## config.mk

```make
export PLATFORM = asap7
export DESIGN_NAME = multdiv_unit_flat
export DESIGN_NICKNAME = d
export VERILOG_FILES = /design/src/rtl/multdiv_unit_if.sv /design/src/rtl/multdiv_unit.sv /design/src/flat_wrapper.sv
export SDC_FILE = /design/constraint.sdc
export NUM_CORES = 1
export LEC_CHECK = 0
export ABC_AREA = 1
export BUFFER_PORTS_ARGS = -buffer_cell BUFx2_ASAP7_75t_R
export CAP_MARGIN = 10
export CELL_PAD_IN_SITES_DETAIL_PLACEMENT = 1
export CELL_PAD_IN_SITES_GLOBAL_PLACEMENT = 2
export CORE_UTILIZATION = 37
export CORNER = WC
export CTS_CLUSTER_DIAMETER = 40
export DETAILED_ROUTE_END_ITERATION = 16
export PLACE_DENSITY_LB_ADDON = 0.2
export RECOVER_POWER = 25
export SYNTH_ARGS = -nofsm -noshare
export SYNTH_HDL_FRONTEND = slang
export SYNTH_SLANG_ARGS = --single-unit
```

## constraint.sdc

```tcl
# times in ps, capacitances in fF
create_clock -name clock -period 959 [get_ports clock]
set_input_delay 143.85 -clock clock [delete_from_list [all_inputs] [get_ports clock]]
set_output_delay 143.85 -clock clock [all_outputs]
set_load 2 [all_outputs]
```

## src/rtl/multdiv_unit_if.sv

```systemverilog
// Bus between a pipeline and the iterative multiply/divide unit.
// Handshake: ctrl_MULT / ctrl_DIV are start strobes sampled on every rising
// clock edge, together with data_operandA/B. The unit never back-pressures a
// start. A start while busy abandons the operation in flight. data_resultRDY
// is a one-cycle strobe. data_result / data_exception are valid while it is
// high and hold until the next completion.
interface multdiv_unit_if #(
    parameter int WIDTH = 32
);
    logic [WIDTH-1:0] data_operandA;
    logic [WIDTH-1:0] data_operandB;
    logic             ctrl_MULT;
    logic             ctrl_DIV;
    logic [WIDTH-1:0] data_result;
    logic             data_exception;
    logic             data_resultRDY;
    logic             busy;

    modport master (
        output data_operandA, data_operandB, ctrl_MULT, ctrl_DIV,
        input  data_result, data_exception, data_resultRDY, busy
    );

    modport slave (
        input  data_operandA, data_operandB, ctrl_MULT, ctrl_DIV,
        output data_result, data_exception, data_resultRDY, busy
    );
endinterface

```

## src/rtl/multdiv_unit.sv

```systemverilog
// Iterative signed multiply / divide unit with fixed WIDTH-cycle latency.
// Multiply is radix-2 shift-add over a 2*WIDTH accumulator. The multiplier's
// sign bit is weighted negatively, so the final step subtracts.
// Divide is restoring division on magnitudes. The quotient shifts into the
// dividend register. Sign, overflow and divide-by-zero are fixed up on the
// last step.
module multdiv_unit #(
    parameter int WIDTH = 32,
    parameter int CNT_W = 6
) (
    input  logic        clock,
    input  logic        reset,
    multdiv_unit_if.slave bus,
    output logic [1:0]  state_dbg
);
    typedef enum logic [1:0] {
        IDLE = 2'd0,
        MUL  = 2'd1,
        DIV  = 2'd2,
        DONE = 2'd3
    } state_t;

    state_t             state;
    logic [CNT_W-1:0]   cnt;
    logic [2*WIDTH-1:0] acc;       // product accumulator
    logic [2*WIDTH-1:0] sh_a;      // shifted multiplicand / divisor magnitude
    logic [WIDTH-1:0]   sh_b;      // multiplier bits / dividend-then-quotient
    logic [WIDTH:0]     rem;       // partial remainder (one guard bit)
    logic               neg;       // quotient must be negated
    logic               div_zero;  // divisor was zero at start

    logic               last;
    logic [2*WIDTH-1:0] addend;
    logic [2*WIDTH-1:0] acc_nxt;
    logic               mul_ovf;
    logic [WIDTH:0]     rem_sh;
    logic [WIDTH:0]     diff;
    logic               q_bit;
    logic [WIDTH:0]     rem_nxt;
    logic [WIDTH-1:0]   quo_nxt;
    logic [WIDTH-1:0]   div_res;
    logic               div_ovf;
    logic [WIDTH-1:0]   mag_a;
    logic [WIDTH-1:0]   mag_b;
    logic               start;

    assign state_dbg = state;
    assign start     = bus.ctrl_MULT | bus.ctrl_DIV;
    assign last      = (cnt == CNT_W'(WIDTH - 1));

    // One iteration step of each datapath, evaluated from the current registers.
    always_comb begin
        addend  = sh_b[0] ? sh_a : '0;
        acc_nxt = last ? (acc - addend) : (acc + addend);
        // Representable only if the upper WIDTH+1 product bits are all equal.
        mul_ovf = !((&acc_nxt[2*WIDTH-1:WIDTH-1]) || !(|acc_nxt[2*WIDTH-1:WIDTH-1]));

        rem_sh  = {rem[WIDTH-1:0], sh_b[WIDTH-1]};
        diff    = rem_sh - {1'b0, sh_a[WIDTH-1:0]};
        q_bit   = !diff[WIDTH];
        rem_nxt = q_bit ? diff : rem_sh;
        quo_nxt = {sh_b[WIDTH-2:0], q_bit};
        // A positive quotient with its MSB set only arises from MIN / -1.
        div_ovf = !neg && quo_nxt[WIDTH-1];
        div_res = neg ? (WIDTH'(0) - quo_nxt) : quo_nxt;

        mag_a   = bus.data_operandA[WIDTH-1] ? (WIDTH'(0) - bus.data_operandA) : bus.data_operandA;
        mag_b   = bus.data_operandB[WIDTH-1] ? (WIDTH'(0) - bus.data_operandB) : bus.data_operandB;
    end

    // Control FSM and datapath registers. A start wins in every state.
    always_ff @(posedge clock or negedge reset) begin
        if (!reset) begin
            state              <= IDLE;
            cnt                <= '0;
            acc                <= '0;
            sh_a               <= '0;
            sh_b               <= '0;
            rem                <= '0;
            neg                <= 1'b0;
            div_zero           <= 1'b0;
            bus.data_result    <= '0;
            bus.data_exception <= 1'b0;
            bus.data_resultRDY <= 1'b0;
            bus.busy           <= 1'b0;
        end else if (start) begin
            cnt                <= '0;
            acc                <= '0;
            rem                <= '0;
            bus.data_resultRDY <= 1'b0;
            bus.busy           <= 1'b1;
            if (bus.ctrl_MULT) begin
                state    <= MUL;
                sh_a     <= {{WIDTH{bus.data_operandA[WIDTH-1]}}, bus.data_operandA};
                sh_b     <= bus.data_operandB;
                neg      <= 1'b0;
                div_zero <= 1'b0;
            end else begin
                state    <= DIV;
                sh_a     <= {{WIDTH{1'b0}}, mag_b};
                sh_b     <= mag_a;
                neg      <= bus.data_operandA[WIDTH-1] ^ bus.data_operandB[WIDTH-1];
                div_zero <= (bus.data_operandB == '0);
            end
        end else begin
            case (state)
                MUL: begin
                    acc  <= acc_nxt;
                    sh_a <= {sh_a[2*WIDTH-2:0], 1'b0};
                    sh_b <= {1'b0, sh_b[WIDTH-1:1]};
                    cnt  <= cnt + 1'b1;
                    if (last) begin
                        state              <= DONE;
                        bus.data_result    <= acc_nxt[WIDTH-1:0];
                        bus.data_exception <= mul_ovf;
                        bus.data_resultRDY <= 1'b1;
                        bus.busy           <= 1'b0;
                    end
                end
                DIV: begin
                    rem  <= rem_nxt;
                    sh_b <= quo_nxt;
                    cnt  <= cnt + 1'b1;
                    if (last) begin
                        state              <= DONE;
                        bus.data_result    <= div_zero ? '0 : div_res;
                        bus.data_exception <= div_zero | div_ovf;
                        bus.data_resultRDY <= 1'b1;
                        bus.busy           <= 1'b0;
                    end
                end
                default: begin
                    state              <= IDLE;
                    bus.data_resultRDY <= 1'b0;
                    bus.busy           <= 1'b0;
                end
            endcase
        end
    end
endmodule

```

## src/flat_wrapper.sv

```systemverilog
// flat-port wrapper written by rule: the top's interface ports become plain ports
module multdiv_unit_flat 
#(
    parameter int WIDTH = 32,
    parameter int CNT_W = 6
)
  (clock, reset, state_dbg, bus_data_operandA, bus_data_operandB, bus_ctrl_MULT, bus_ctrl_DIV, bus_data_result, bus_data_exception, bus_data_resultRDY, bus_busy);
  multdiv_unit_if #(.WIDTH(WIDTH)) bus_i ();
  input  logic clock;
  input  logic reset;
  output logic [1:0] state_dbg;
  input wire logic [$bits(bus_i.data_operandA)-1:0] bus_data_operandA;
  input wire logic [$bits(bus_i.data_operandB)-1:0] bus_data_operandB;
  input wire logic [$bits(bus_i.ctrl_MULT)-1:0] bus_ctrl_MULT;
  input wire logic [$bits(bus_i.ctrl_DIV)-1:0] bus_ctrl_DIV;
  output wire logic [$bits(bus_i.data_result)-1:0] bus_data_result;
  output wire logic [$bits(bus_i.data_exception)-1:0] bus_data_exception;
  output wire logic [$bits(bus_i.data_resultRDY)-1:0] bus_data_resultRDY;
  output wire logic [$bits(bus_i.busy)-1:0] bus_busy;
  assign bus_i.data_operandA = bus_data_operandA;
  assign bus_i.data_operandB = bus_data_operandB;
  assign bus_i.ctrl_MULT = bus_ctrl_MULT;
  assign bus_i.ctrl_DIV = bus_ctrl_DIV;
  assign bus_data_result = bus_i.data_result;
  assign bus_data_exception = bus_i.data_exception;
  assign bus_data_resultRDY = bus_i.data_resultRDY;
  assign bus_busy = bus_i.busy;
  multdiv_unit #(.WIDTH(WIDTH), .CNT_W(CNT_W)) u_core (.clock(clock), .reset(reset), .bus(bus_i), .state_dbg(state_dbg));
endmodule
```

==> summary.md, run 1 <==
| Metric | Value |
|---|---|
| Outcome | complete, but fails checks |
| Failing checks | slew limit, setup timing |
| Routed M3 length | 8070 um |
| CTS tree | done |
| Mapped cell area | 456.8 sq um |
| Top-level I/O count | 105 |
| Drt first pass iters | 5 |
| Reg clk slew, reported paths | 27 ps |
| Distinct cells, synth | 41 |
| Ys Warns | 1 |
| Critical path launch point type | flip-flop |
| Drt wl/cell | 2.904 um |
| # fillers | 8859 |
| Average cell area after synthesis | around 0.11 sq um |
| Cell mode on critical path | NOR2x1 |
| Overall power | 0.0009696 W |
| Vias in the first global route | around 37000 |
| Final Cycle Share | 105.9% |
| CTS root buffer | BUFx8 |
| Max Root-Sink Buffers | 3 |
| Top_reg_cell synth | DFFASRHQNx1 |
| Gpl congestion | 0.6232 |
| Max-Cap Viols | 0 |
| Maximum VDD drop | about 0.0011 V |
| Gr ovfl total | 0 |
| Critical setup path kind | flip-flop to flip-flop |
| Worst path arrival time | roughly 1100 ps |
| FF+latch count, synth | 237 |
| Clk sinks | approximately 240 |
| Storage cell area | 89.84 sq um |
| Clk_skew | about 13 ps |
| Worst Path Max Fanout | 5 |
| Tmin final | ~1000 ps |
| CP required | 1048 ps |
| Number of buffers created by CTS | 17 |
| Share of Yosys cell area claimed by the top area cell type | about a fifth |
| HP Class | input port to flip-flop |
| Area contributors post-synth | DFFASRHQNx1 (20%), AOI21x1 (11%), OAI21x1 (11%) |
| Share of post-route cells with drive strength above 1 | around 33% |
| H-tree depth | 1 |
| Routed wl M4 | 1392 um |
| Via density | ~7.4 |
| Nets@finish | 5262 |
| PD cells | between 1500 and 2000 nW/um^2 |
| CP max stage cell | DFFASRHQNx1 |
| Area grow syn2layout | 23.30% |
| M2 WL | around 6400 um |
| Tightest Pin Transition | 485.0 ps |
| Hold Fails Final Rpt | 0 |
| CP endpoint kind | flip-flop |
| Post-synth top cells | INVx1 (613), NOR2x1 (510), NAND2x1 (448) |
| First-pass GRT wire length | 23040 um |
| Chip height | 37.14 um |
| Initial core utilization | 37.37% |
| Die Footprint | 1379 sq um |
| Area of the multi-input gates | 331.7 sq um |
| Worst setup margin | -56.80 ps |
| Area leader, netlist | DFFASRHQNx1 |
| ANT nets after route | 0 |
| Largest net degree at the start of global routing | 80 |
| DR vias | 41017 |
| Min Hold Slack | 67.47 ps |
| Drt initial violations | 747 |
| Synth async-reset ratio | 100.0% |
| Slew headroom | -51.57% |
| Worst skew pair latency | between 100 and 150 ps |
| DP HPWL | approximately 14000 um |
| Rows | 129 |
| Seq/Total Area, Yosys | 19.67% |
| Remaining DRCs | 0 |
| Global Route Usage Sum | 13.66% |
| Routed WL | 16040 um |
| Core area | roughly 1200 sq um |
| Fmax | about 980 MHz |
| Leakage | 6678 nW |
| Port Buf Inserts | roughly 100 |
| RSZ-0062 raised after global routing | true |
| Cells after synthesis | 4019 |
| Pins Over Slew Limit | between 200 and 250 |
| Final setup fails | 2 |
| # diodes | 0 |
| Die Wd | 37.14 um |
| Delay of the slowest critical-path stage | 92 ps |
| Cell with the most instances after synthesis | INVx1 |
kinds of logic (layout without fill, tap and decap cells):
kind of cell | Yosys count | count (layout) | share of synthesized area [%]
compound gates | 1417 | 1417 | 36.33
xor+xnor | 106 | 106 | 3.725
fa+ha+maj | 15 | 15 | 0.4787
buf+inv | 807 | 1753 | 9.039
flops | 237 | 237 | 19.67
other cells | 1 | 237 | 0.009575
simple gates | 1436 | 1436 | 30.75
routing by layer:
layer / GRT usage, % / part of all wire, %
M3: 28.84 / 50
M7: 0 / 0
M2: 33.16 / 40
M6: 0 / 0
M5: 0.9525 / 0.87
M4: 2.963 / 8.7
critical path, delay by kind of cell (launching register included):
family	cells	cell delay (ps)
AND/OR/NAND/NOR	17	506
buffers and inverters	5	187
AO/OA/AOI/OAI	6	186
flip-flops	1	92
sequential cells by signal, summed over array words and instances, names as in the netlist, 2 cells and up:
| name | flops |
|---|---|
| u_core.acc | 64 |
| u_core.bus.data_result | 32 |
| u_core.cnt | 6 |
| u_core.rem | 32 |
| u_core.sh_a | 64 |
| u_core.sh_b | 32 |
| u_core.state_dbg | 2 |
power by group:
part | internal [W] | total [W] | switching, W
clock | 0.0000999 | 0.000196 | 0.0000965
combinational | 0.000225 | 0.000561 | 0.000331
sequential | 0.000184 | 0.000212 | 0.0000276
worst paths after layout:
check / start / endpoint / slack (ps) / depth (start not counted)
hold reg to reg: u_core.sh_a[56]$_DFFE_PN0P_ / u_core.sh_a[56]$_DFFE_PN0P_ / 83 / 1
min in group asynchronous: reset / u_core.rem[20]$_DFFE_PN0P_ / 128 / 1
setup reg to reg: u_core.sh_b[0]$_DFFE_PN0P_ / u_core.bus.data_exception$_DFFE_PN0P_ / -57 / 28
setup / recovery: u_core.sh_b[0]$_DFFE_PN0P_ / u_core.bus.data_exception$_DFFE_PN0P_ / -57 / 28
max in group asynchronous: reset / u_core.acc[10]$_DFFE_PN0P_ / 447 / 2
hold / removal: bus_data_operandA[28] / u_core.sh_b[28]$_DFFE_PN0P_ / 67 / 3
cells in the final DEF, fill, tap and decap left out, types with 5 or more instances in the layout:
cell,n
BUFx16f,14
OAI21x1,424
NAND2x2,88
AO221x1,30
AO21x1,175
NAND3x1,95
OA22x2,25
NOR3x1,46
AOI22x1,106
BUFx6f,58
OAI22x1,41
TIEHIx1,237
OA21x2,80
AND3x1,70
AND2x2,120
BUFx5,5
XOR2x2,74
BUFx3,150
NOR2x2,67
AO22x1,32
MAJx2,12
BUFx2,875
DFFASRHQNx1,237
OA211x2,28
BUFx8,5
OR4x1,6
AND2x4,6
AOI21x1,436
AO32x1,29
BUFx4f,5
INVx1,587
INVx2,40
AOI221x1,7
NAND2x1,395
NOR2x1,468
OR3x1,63
AND4x1,5
XNOR2x2,31
final cells by class:
| cell class | count | area share (%) |
|---|---|---|
| Inverter | 628 | 4.985 |
| Multi-Input combinational cell | 2974 | 58.90 |
| Timing Repair Buffer | 1096 | 15.53 |
| Tap cell | 323 | 1.672 |
| Clock buffer | 21 | 1.002 |
| Sequential cell | 237 | 15.95 |
| Clock inverter | 8 | 0.1294 |
| Tie cell | 237 | 1.840 |
metrics by stage:
step	setup WS [ps]	util, %	cell area (sq um)	TNS [ps]	instances
after floorplan	-33.96	-	467.6	-33.96	4255
after global placement	-89.79	44.48	543.8	-208.1	5426
after detailed placement	-101.7	44.48	543.8	-266.2	5426
after CTS	-47.43	45.77	559.5	-54.46	5502
after global routing	-90.09	46.07	563.3	-158.5	5524
final	-56.80	46.07	563.3	-75.76	5524
repair_timing:
action                     4_1_cts  5_1_grt
setup endpoints to repair        8       16
pin swaps                      156       86
setup buffers                   43       23
cloned                           4        0
hold endpoints to repair         0        0
gates resized for setup        116       58
hold buffers                     0        0
No activity file was read; power rests on OpenSTA's default activity.
==> run 2: changes to the inputs <==
- CAP_MARGIN: 10 -> 30
- CORE_UTILIZATION: 37 -> 45
- clock period: 959 -> 1317 ps (I/O delays scaled with it)
==> run 2 against run 1 <==
Against the previous run: the flow finishes with violations (slew limit); sequential power decreased by 25%; worst hold slack improved by 15 ps; sequential share of layout area increased by 2.7 points; first-iteration DRC count decreased by 18%; total power decreased by 35%; largest power group unchanged; core utilization increased by 1.8 points; register-to-register slack improved by 120 ps.
==> summary.md, run 2 (synthesized netlist as in run 1, its figures left out) <==
| Metric | Value |
|---|---|
| Gr ovfl total | 0 (unchanged) |
| Placed cell area | 473.8 sq um (was 543.8 sq um) |
| Slew headroom | -85.89% (was -51.57%) |
| Most frequent cells in the layout | INVx1 (608), NOR2x1 (510), NAND2x1 (448) (was BUFx2 (875), INVx1 (587), NOR2x1 (468)) |
| Final Cycle Share | 95.53% (was 105.9%) |
| RSZ-0062 raised after global routing | false (was true) |
| Routed WL | 14880 um (was 16040 um) |
| Maximum VDD drop | 0.001075 V (was 0.001120 V) |
| Cell mode on critical path | NOR2x1 (unchanged) |
| Hold Fails Final Rpt | 0 (unchanged) |
| Fin area | 480.6 sq um (was 563.3 sq um) |
| Fmax | 794.8 MHz (was 984.4 MHz) |
| CP bufs+invs | 5 (unchanged) |
| Initial core utilization | 45.47% (was 37.37%) |
| Drt first pass iters | 4 (was 5) |
| Rows | 117 (was 129) |
| # diodes | 0 (unchanged) |
| Tmin final | 1258 ps (was 1016 ps) |
| Vias in the first global route | 33054 (was 37389) |
| Drt initial violations | 612 (was 747) |
| CTS root buffer | BUFx8 (unchanged) |
| First-pass GRT wire length | 21180 um (was 23040 um) |
| Top-level I/O count | 105 (unchanged) |
| Critical path launch point type | flip-flop (unchanged) |
| Worst skew pair latency | 130 ps (was 131 ps) |
| Reg clk slew, reported paths | 24 ps (was 27 ps) |
| Overall power | 0.0006266 W (was 0.0009696 W) |
| CP max stage cell | BUFx6f (was DFFASRHQNx1) |
| Failing checks | slew limit (was slew limit, setup timing) |
| Global Route Usage Sum | 15.20% (was 13.66%) |
| H-tree depth | 1 (unchanged) |
| Final setup fails | 0 (was 2) |
| Tightest Pin Transition | 594.9 ps (was 485.0 ps) |
| Drt wl/cell | 3.272 um (was 2.904 um) |
| Reg2Reg Setup Slack | 59 ps (was -57 ps) |
| Chip height | 33.86 um (was 37.14 um) |
| Nets@finish | 4316 (was 5262) |
| Post-CTS resize count | 0 (was 116) |
| Largest net degree at the start of global routing | 72 (was 80) |
| CP endpoint kind | flip-flop (unchanged) |
| # fillers | 7372 (was 8859) |
| CTS tree | done (unchanged) |
| Max Root-Sink Buffers | 3 (unchanged) |
| Share of post-route cells with drive strength above 1 | 14.99% (was 32.80%) |
| Delay of the slowest critical-path stage | 107 ps (was 92 ps) |
| Core area | 1005 sq um (was 1223 sq um) |
| ANT nets after route | 0 (unchanged) |
| PD cells | 1304 nW/um^2 (was 1721 nW/um^2) |
| CP required | 1408 ps (was 1048 ps) |
| Remaining DRCs | 0 (unchanged) |
| Die Wd | 33.86 um (was 37.14 um) |
| Commonest non-fill, non-tap cell in the layout | INVx1 (was BUFx2) |
| CTS Hold Bufs | 0 (unchanged) |
| Clk sinks | 237 (unchanged) |
| Pins Over Slew Limit | 117 (was 216) |
| Leakage | 4838 nW (was 6678 nW) |
| DP HPWL | 12510 um (was 13740 um) |
| Clk_skew | 13.15 ps (was 13.08 ps) |
| Critical setup path kind | flip-flop to flip-flop (unchanged) |
| Port Buf Inserts | 104 (unchanged) |
| Setup Buffers After CTS | 0 (was 43) |
| Gpl congestion | 0.6273 (was 0.6232) |
| Area grow syn2layout | 5.209% (was 23.30%) |
| DR vias | 37501 (was 41017) |
| Via density | 8.246 (was 7.425) |
| Outcome | complete, but fails checks (unchanged) |
| Biggest registers after layout | u_core.acc: 64 flops, u_core.sh_a: 64 flops (unchanged) |
| HP Class | flip-flop to flip-flop (was input port to flip-flop) |
| Max-Cap Viols | 0 (unchanged) |
| Die Footprint | 1147 sq um (was 1379 sq um) |
| Setup TNS | 0 ps (was -75.76 ps) |
| Top delay family on crit path | simple AND/OR/NAND/NOR gates (unchanged) |
| Worst path arrival time | 1349 ps (was 1105 ps) |
| Number of buffers created by CTS | 18 (was 17) |
| Worst Path Max Fanout | 60 (was 5) |
run 2: layout make-up:
| class | count | area [sq um] | share of cell area, % |
|---|---|---|---|
| repair buffers | 149 | 11.49 | 2.390 |
| flip-flops and latches | 237 | 89.84 | 18.69 |
| clock inverters | 7 | 0.6707 | 0.1395 |
| tie cells | 237 | 10.37 | 2.157 |
| inverters | 628 | 27.77 | 5.779 |
| clock buffers | 23 | 6.284 | 1.307 |
| multi-input cells | 2974 | 325.6 | 67.76 |
| well taps | 293 | 8.544 | 1.778 |
run 2: stage by stage:
stage | instances | worst slack [ps] | util, % | hold slack [ps]
6_report | 4548 | 58.84 | 47.83 | 82.71
5_1_grt | 4548 | 18.18 | 47.83 | 85.73
4_1_cts | 4548 | 88.57 | 47.85 | 83.70
3_5_place_dp | 4518 | 89.65 | 47.16 | 83.84
3_3_place_gp | 4518 | 102.3 | 47.16 | 82.91
2_1_floorplan | 4255 | 298.8 | - | 80.19
run 2: per-layer routing:
layer / vias up / GRT usage [%] / wire (um)
M5: 2 / 1.469 / 199
M3: 1989 / 32.64 / 7605
M6: 0 / 0 / 1
M7: - / 0 / 0
M4: 153 / 3.394 / 1349
M1: 13564 / - / -
M2: 21793 / 35.94 / 5726
run 2: path summary, 6_finish.rpt:
kind | from | endpoint | cells after the start
setup / recovery | u_core.sh_b[0]$_DFFE_PN0P_ | u_core.bus.data_exception$_DFFE_PN0P_ | 27
hold / removal | u_core.bus.data_result[15]$_DFFE_PN0P_ | u_core.bus.data_result[15]$_DFFE_PN0P_ | 1
setup reg to reg | u_core.sh_b[0]$_DFFE_PN0P_ | u_core.bus.data_exception$_DFFE_PN0P_ | 27
hold reg to reg | u_core.bus.data_result[15]$_DFFE_PN0P_ | u_core.bus.data_result[15]$_DFFE_PN0P_ | 1
max in group asynchronous | reset | u_core.acc[21]$_DFFE_PN0P_ | 3
min in group asynchronous | reset | u_core.rem[18]$_DFFE_PN0P_ | 1
run 2: report_power, final:
part	total, W	switching (W)	internal, W	leakage, nW
Clock	0.000150	0.0000697	0.0000806	146
Combinational	0.000316	0.000209	0.000103	4170
Sequential	0.000160	0.0000258	0.000134	523
==> run 3: changes to the inputs <==
- MAX_ROUTING_LAYER: default -> M5
==> run 3 against run 2 <==
Against the previous run: the run still ends with slew limit unresolved; clock power about the same; critical endpoint unchanged; sequential share of layout area about the same; sequential power about the same; highest routed layer is now M5; via count grew 0.14%; die area unchanged; cell count barely moved; first-iteration DRC count rose by 3.4%.
==> summary.md, run 3 (synthesized netlist as in run 1, its figures left out) <==
| Metric | Value |
|---|---|
| Die Footprint | 1147 sq um (unchanged) |
| DP HPWL | 12420 um (was 12510 um) |
| Number of buffers created by CTS | 18 (unchanged) |
| Leakage | 4838 nW (about the same) |
| Outcome | complete, but fails checks (unchanged) |
| Area grow syn2layout | 5.269% (was 5.209%) |
| Vias in the first global route | 33052 (was 33054) |
| Routed M3 length | 7523 um (was 7605 um) |
| Clk sinks | 237 (unchanged) |
| Port Buf Inserts | 104 (unchanged) |
| Max-Cap Viols | 0 (unchanged) |
| Storage cell area | 89.84 sq um (unchanged) |
| Drt wl/cell | 3.256 um (was 3.272 um) |
| Via density | 8.252 (was 8.246) |
| Setup Buffers After CTS | 0 (unchanged) |
| ANT nets after route | 0 (unchanged) |
| Worst Path Max Fanout | 47 (was 60) |
| Clk_skew | 13.67 ps (was 13.15 ps) |
| Rows | 117 (unchanged) |
| Biggest registers after layout | u_core.acc: 64 flops, u_core.sh_a: 64 flops (unchanged) |
| CP endpoint kind | flip-flop (unchanged) |
| Post-CTS resize count | 0 (unchanged) |
| Routed wl M4 | 1236 um (was 1349 um) |
| Fmax | 807.1 MHz (was 794.8 MHz) |
| Core area | 1005 sq um (unchanged) |
| Tightest Pin Transition | 466.2 ps (was 594.9 ps) |
| Most frequent cells in the layout | INVx1 (608), NOR2x1 (510), NAND2x1 (448) (unchanged) |
| Max Root-Sink Buffers | 3 (unchanged) |
| H-tree depth | 1 (unchanged) |
| Die Wd | 33.86 um (unchanged) |
| RSZ-0062 raised after global routing | false (unchanged) |
| Reg clk slew, reported paths | 23 ps (was 24 ps) |
| Nets@finish | 4317 (was 4316) |
| Gpl congestion | 0.6926 (was 0.6273) |
| Cell mode on critical path | NOR2x1 (unchanged) |
| Slew headroom | -45.70% (was -85.89%) |
| DR vias | 37555 (was 37501) |
| Tmin final | 1239 ps (was 1258 ps) |
| CTS Hold Bufs | 0 (unchanged) |
| CP max stage cell | BUFx5 (was BUFx6f) |
| Pins Over Slew Limit | 117 (unchanged) |
| HP Class | flip-flop to flip-flop (unchanged) |
| Critical setup path kind | flip-flop to flip-flop (unchanged) |
| Drt initial violations | 633 (was 612) |
| Commonest non-fill, non-tap cell in the layout | INVx1 (unchanged) |
| Share of post-route cells with drive strength above 1 | 15.05% (was 14.99%) |
| Final Cycle Share | 94.08% (was 95.53%) |
| Delay of the slowest critical-path stage | 109 ps (was 107 ps) |
| Initial core utilization | 45.47% (unchanged) |
| # diodes | 0 (unchanged) |
| Routed WL | 14820 um (was 14880 um) |
| Min Hold Slack | 82.72 ps (was 82.71 ps) |
| Maximum VDD drop | 0.0007949 V (was 0.001075 V) |
| Failing checks | slew limit (unchanged) |
| Remaining DRCs | 0 (unchanged) |
| Top-level I/O count | 105 (unchanged) |
| CP bufs+invs | 7 (was 5) |
| M2 WL | 5841 um (was 5726 um) |
| Worst path arrival time | 1333 ps (was 1349 ps) |
| Worst skew pair latency | 131 ps (was 130 ps) |
| Gr ovfl total | 0 (unchanged) |
| Setup TNS | 0 ps (unchanged) |
| Area of the multi-input gates | 325.6 sq um (unchanged) |
| Overall power | 0.0006280 W (was 0.0006266 W) |
| CP required | 1411 ps (was 1408 ps) |
| Drt first pass iters | 4 (unchanged) |
| Global Route Usage Sum | 19.76% (was 15.20%) |
| PD cells | 1306 nW/um^2 (was 1304 nW/um^2) |
| # fillers | 7347 (was 7372) |
| Top delay family on crit path | simple AND/OR/NAND/NOR gates (unchanged) |
| Hold Fails Final Rpt | 0 (unchanged) |
| CTS tree | done (unchanged) |
| Largest net degree at the start of global routing | 73 (was 72) |
| Critical path launch point type | flip-flop (unchanged) |
| First-pass GRT wire length | 21140 um (was 21180 um) |
| CTS root buffer | BUFx8 (unchanged) |
| Chip height | 33.86 um (unchanged) |
| Final setup fails | 0 (unchanged) |
-- run 3: worst paths after layout --
path                                                     endpoint  depth (start not counted)  slack (ps)                                    from
hold reg to reg            u_core.bus.data_result[13]$_DFFE_PN0P_                          1          83  u_core.bus.data_result[13]$_DFFE_PN0P_
hold / removal             u_core.bus.data_result[13]$_DFFE_PN0P_                          1          83  u_core.bus.data_result[13]$_DFFE_PN0P_
min in group asynchronous              u_core.rem[19]$_DFFE_PN0P_                          1         172                                   reset
setup reg to reg            u_core.bus.data_exception$_DFFE_PN0P_                         29          78              u_core.sh_b[0]$_DFFE_PN0P_
setup / recovery            u_core.bus.data_exception$_DFFE_PN0P_                         29          78              u_core.sh_b[0]$_DFFE_PN0P_
max in group asynchronous              u_core.acc[30]$_DFFE_PN0P_                          2         785                                   reset
-- run 3: per-stage QoR --
stage               cells  instance area [sq um]  setup WS [ps]  utilization (%)
floorplan            4255                  467.1          298.8                -
global placement     4519                  473.9          99.52            47.17
detailed placement   4519                  473.9          89.38            47.17
CTS                  4551                  481.1          92.59            47.88
global route         4551                  480.9          32.55            47.86
finish               4551                  480.9          78.03            47.86
-- run 3: cell type report --
type | instances | share of cell area, %
flip-flops and latches | 237 | 18.68
clock buffers | 20 | 1.192
multi-input cells | 2974 | 67.72
inverters | 628 | 5.776
tie cells | 237 | 2.156
clock inverters | 12 | 0.2971
well taps | 293 | 1.777
repair buffers | 150 | 2.404
-- run 3: report_power, final --
| group | switching, W | internal (W) | total (W) | leakage, nW |
|---|---|---|---|---|
| clock network | 0.0000758 | 0.0000765 | 0.000152 | 146 |
| logic | 0.000209 | 0.000103 | 0.000316 | 4170 |
| registers | 0.0000254 | 0.000134 | 0.000160 | 523 |
-- run 3: per-layer routing --
metal / share of wire, % / track usage [%]
M4: 8.3 / 2.961
M6: 0 / -
M2: 39 / 36.37
M3: 51 / 32.44
M7: 0 / -
M5: 1.5 / 1.534
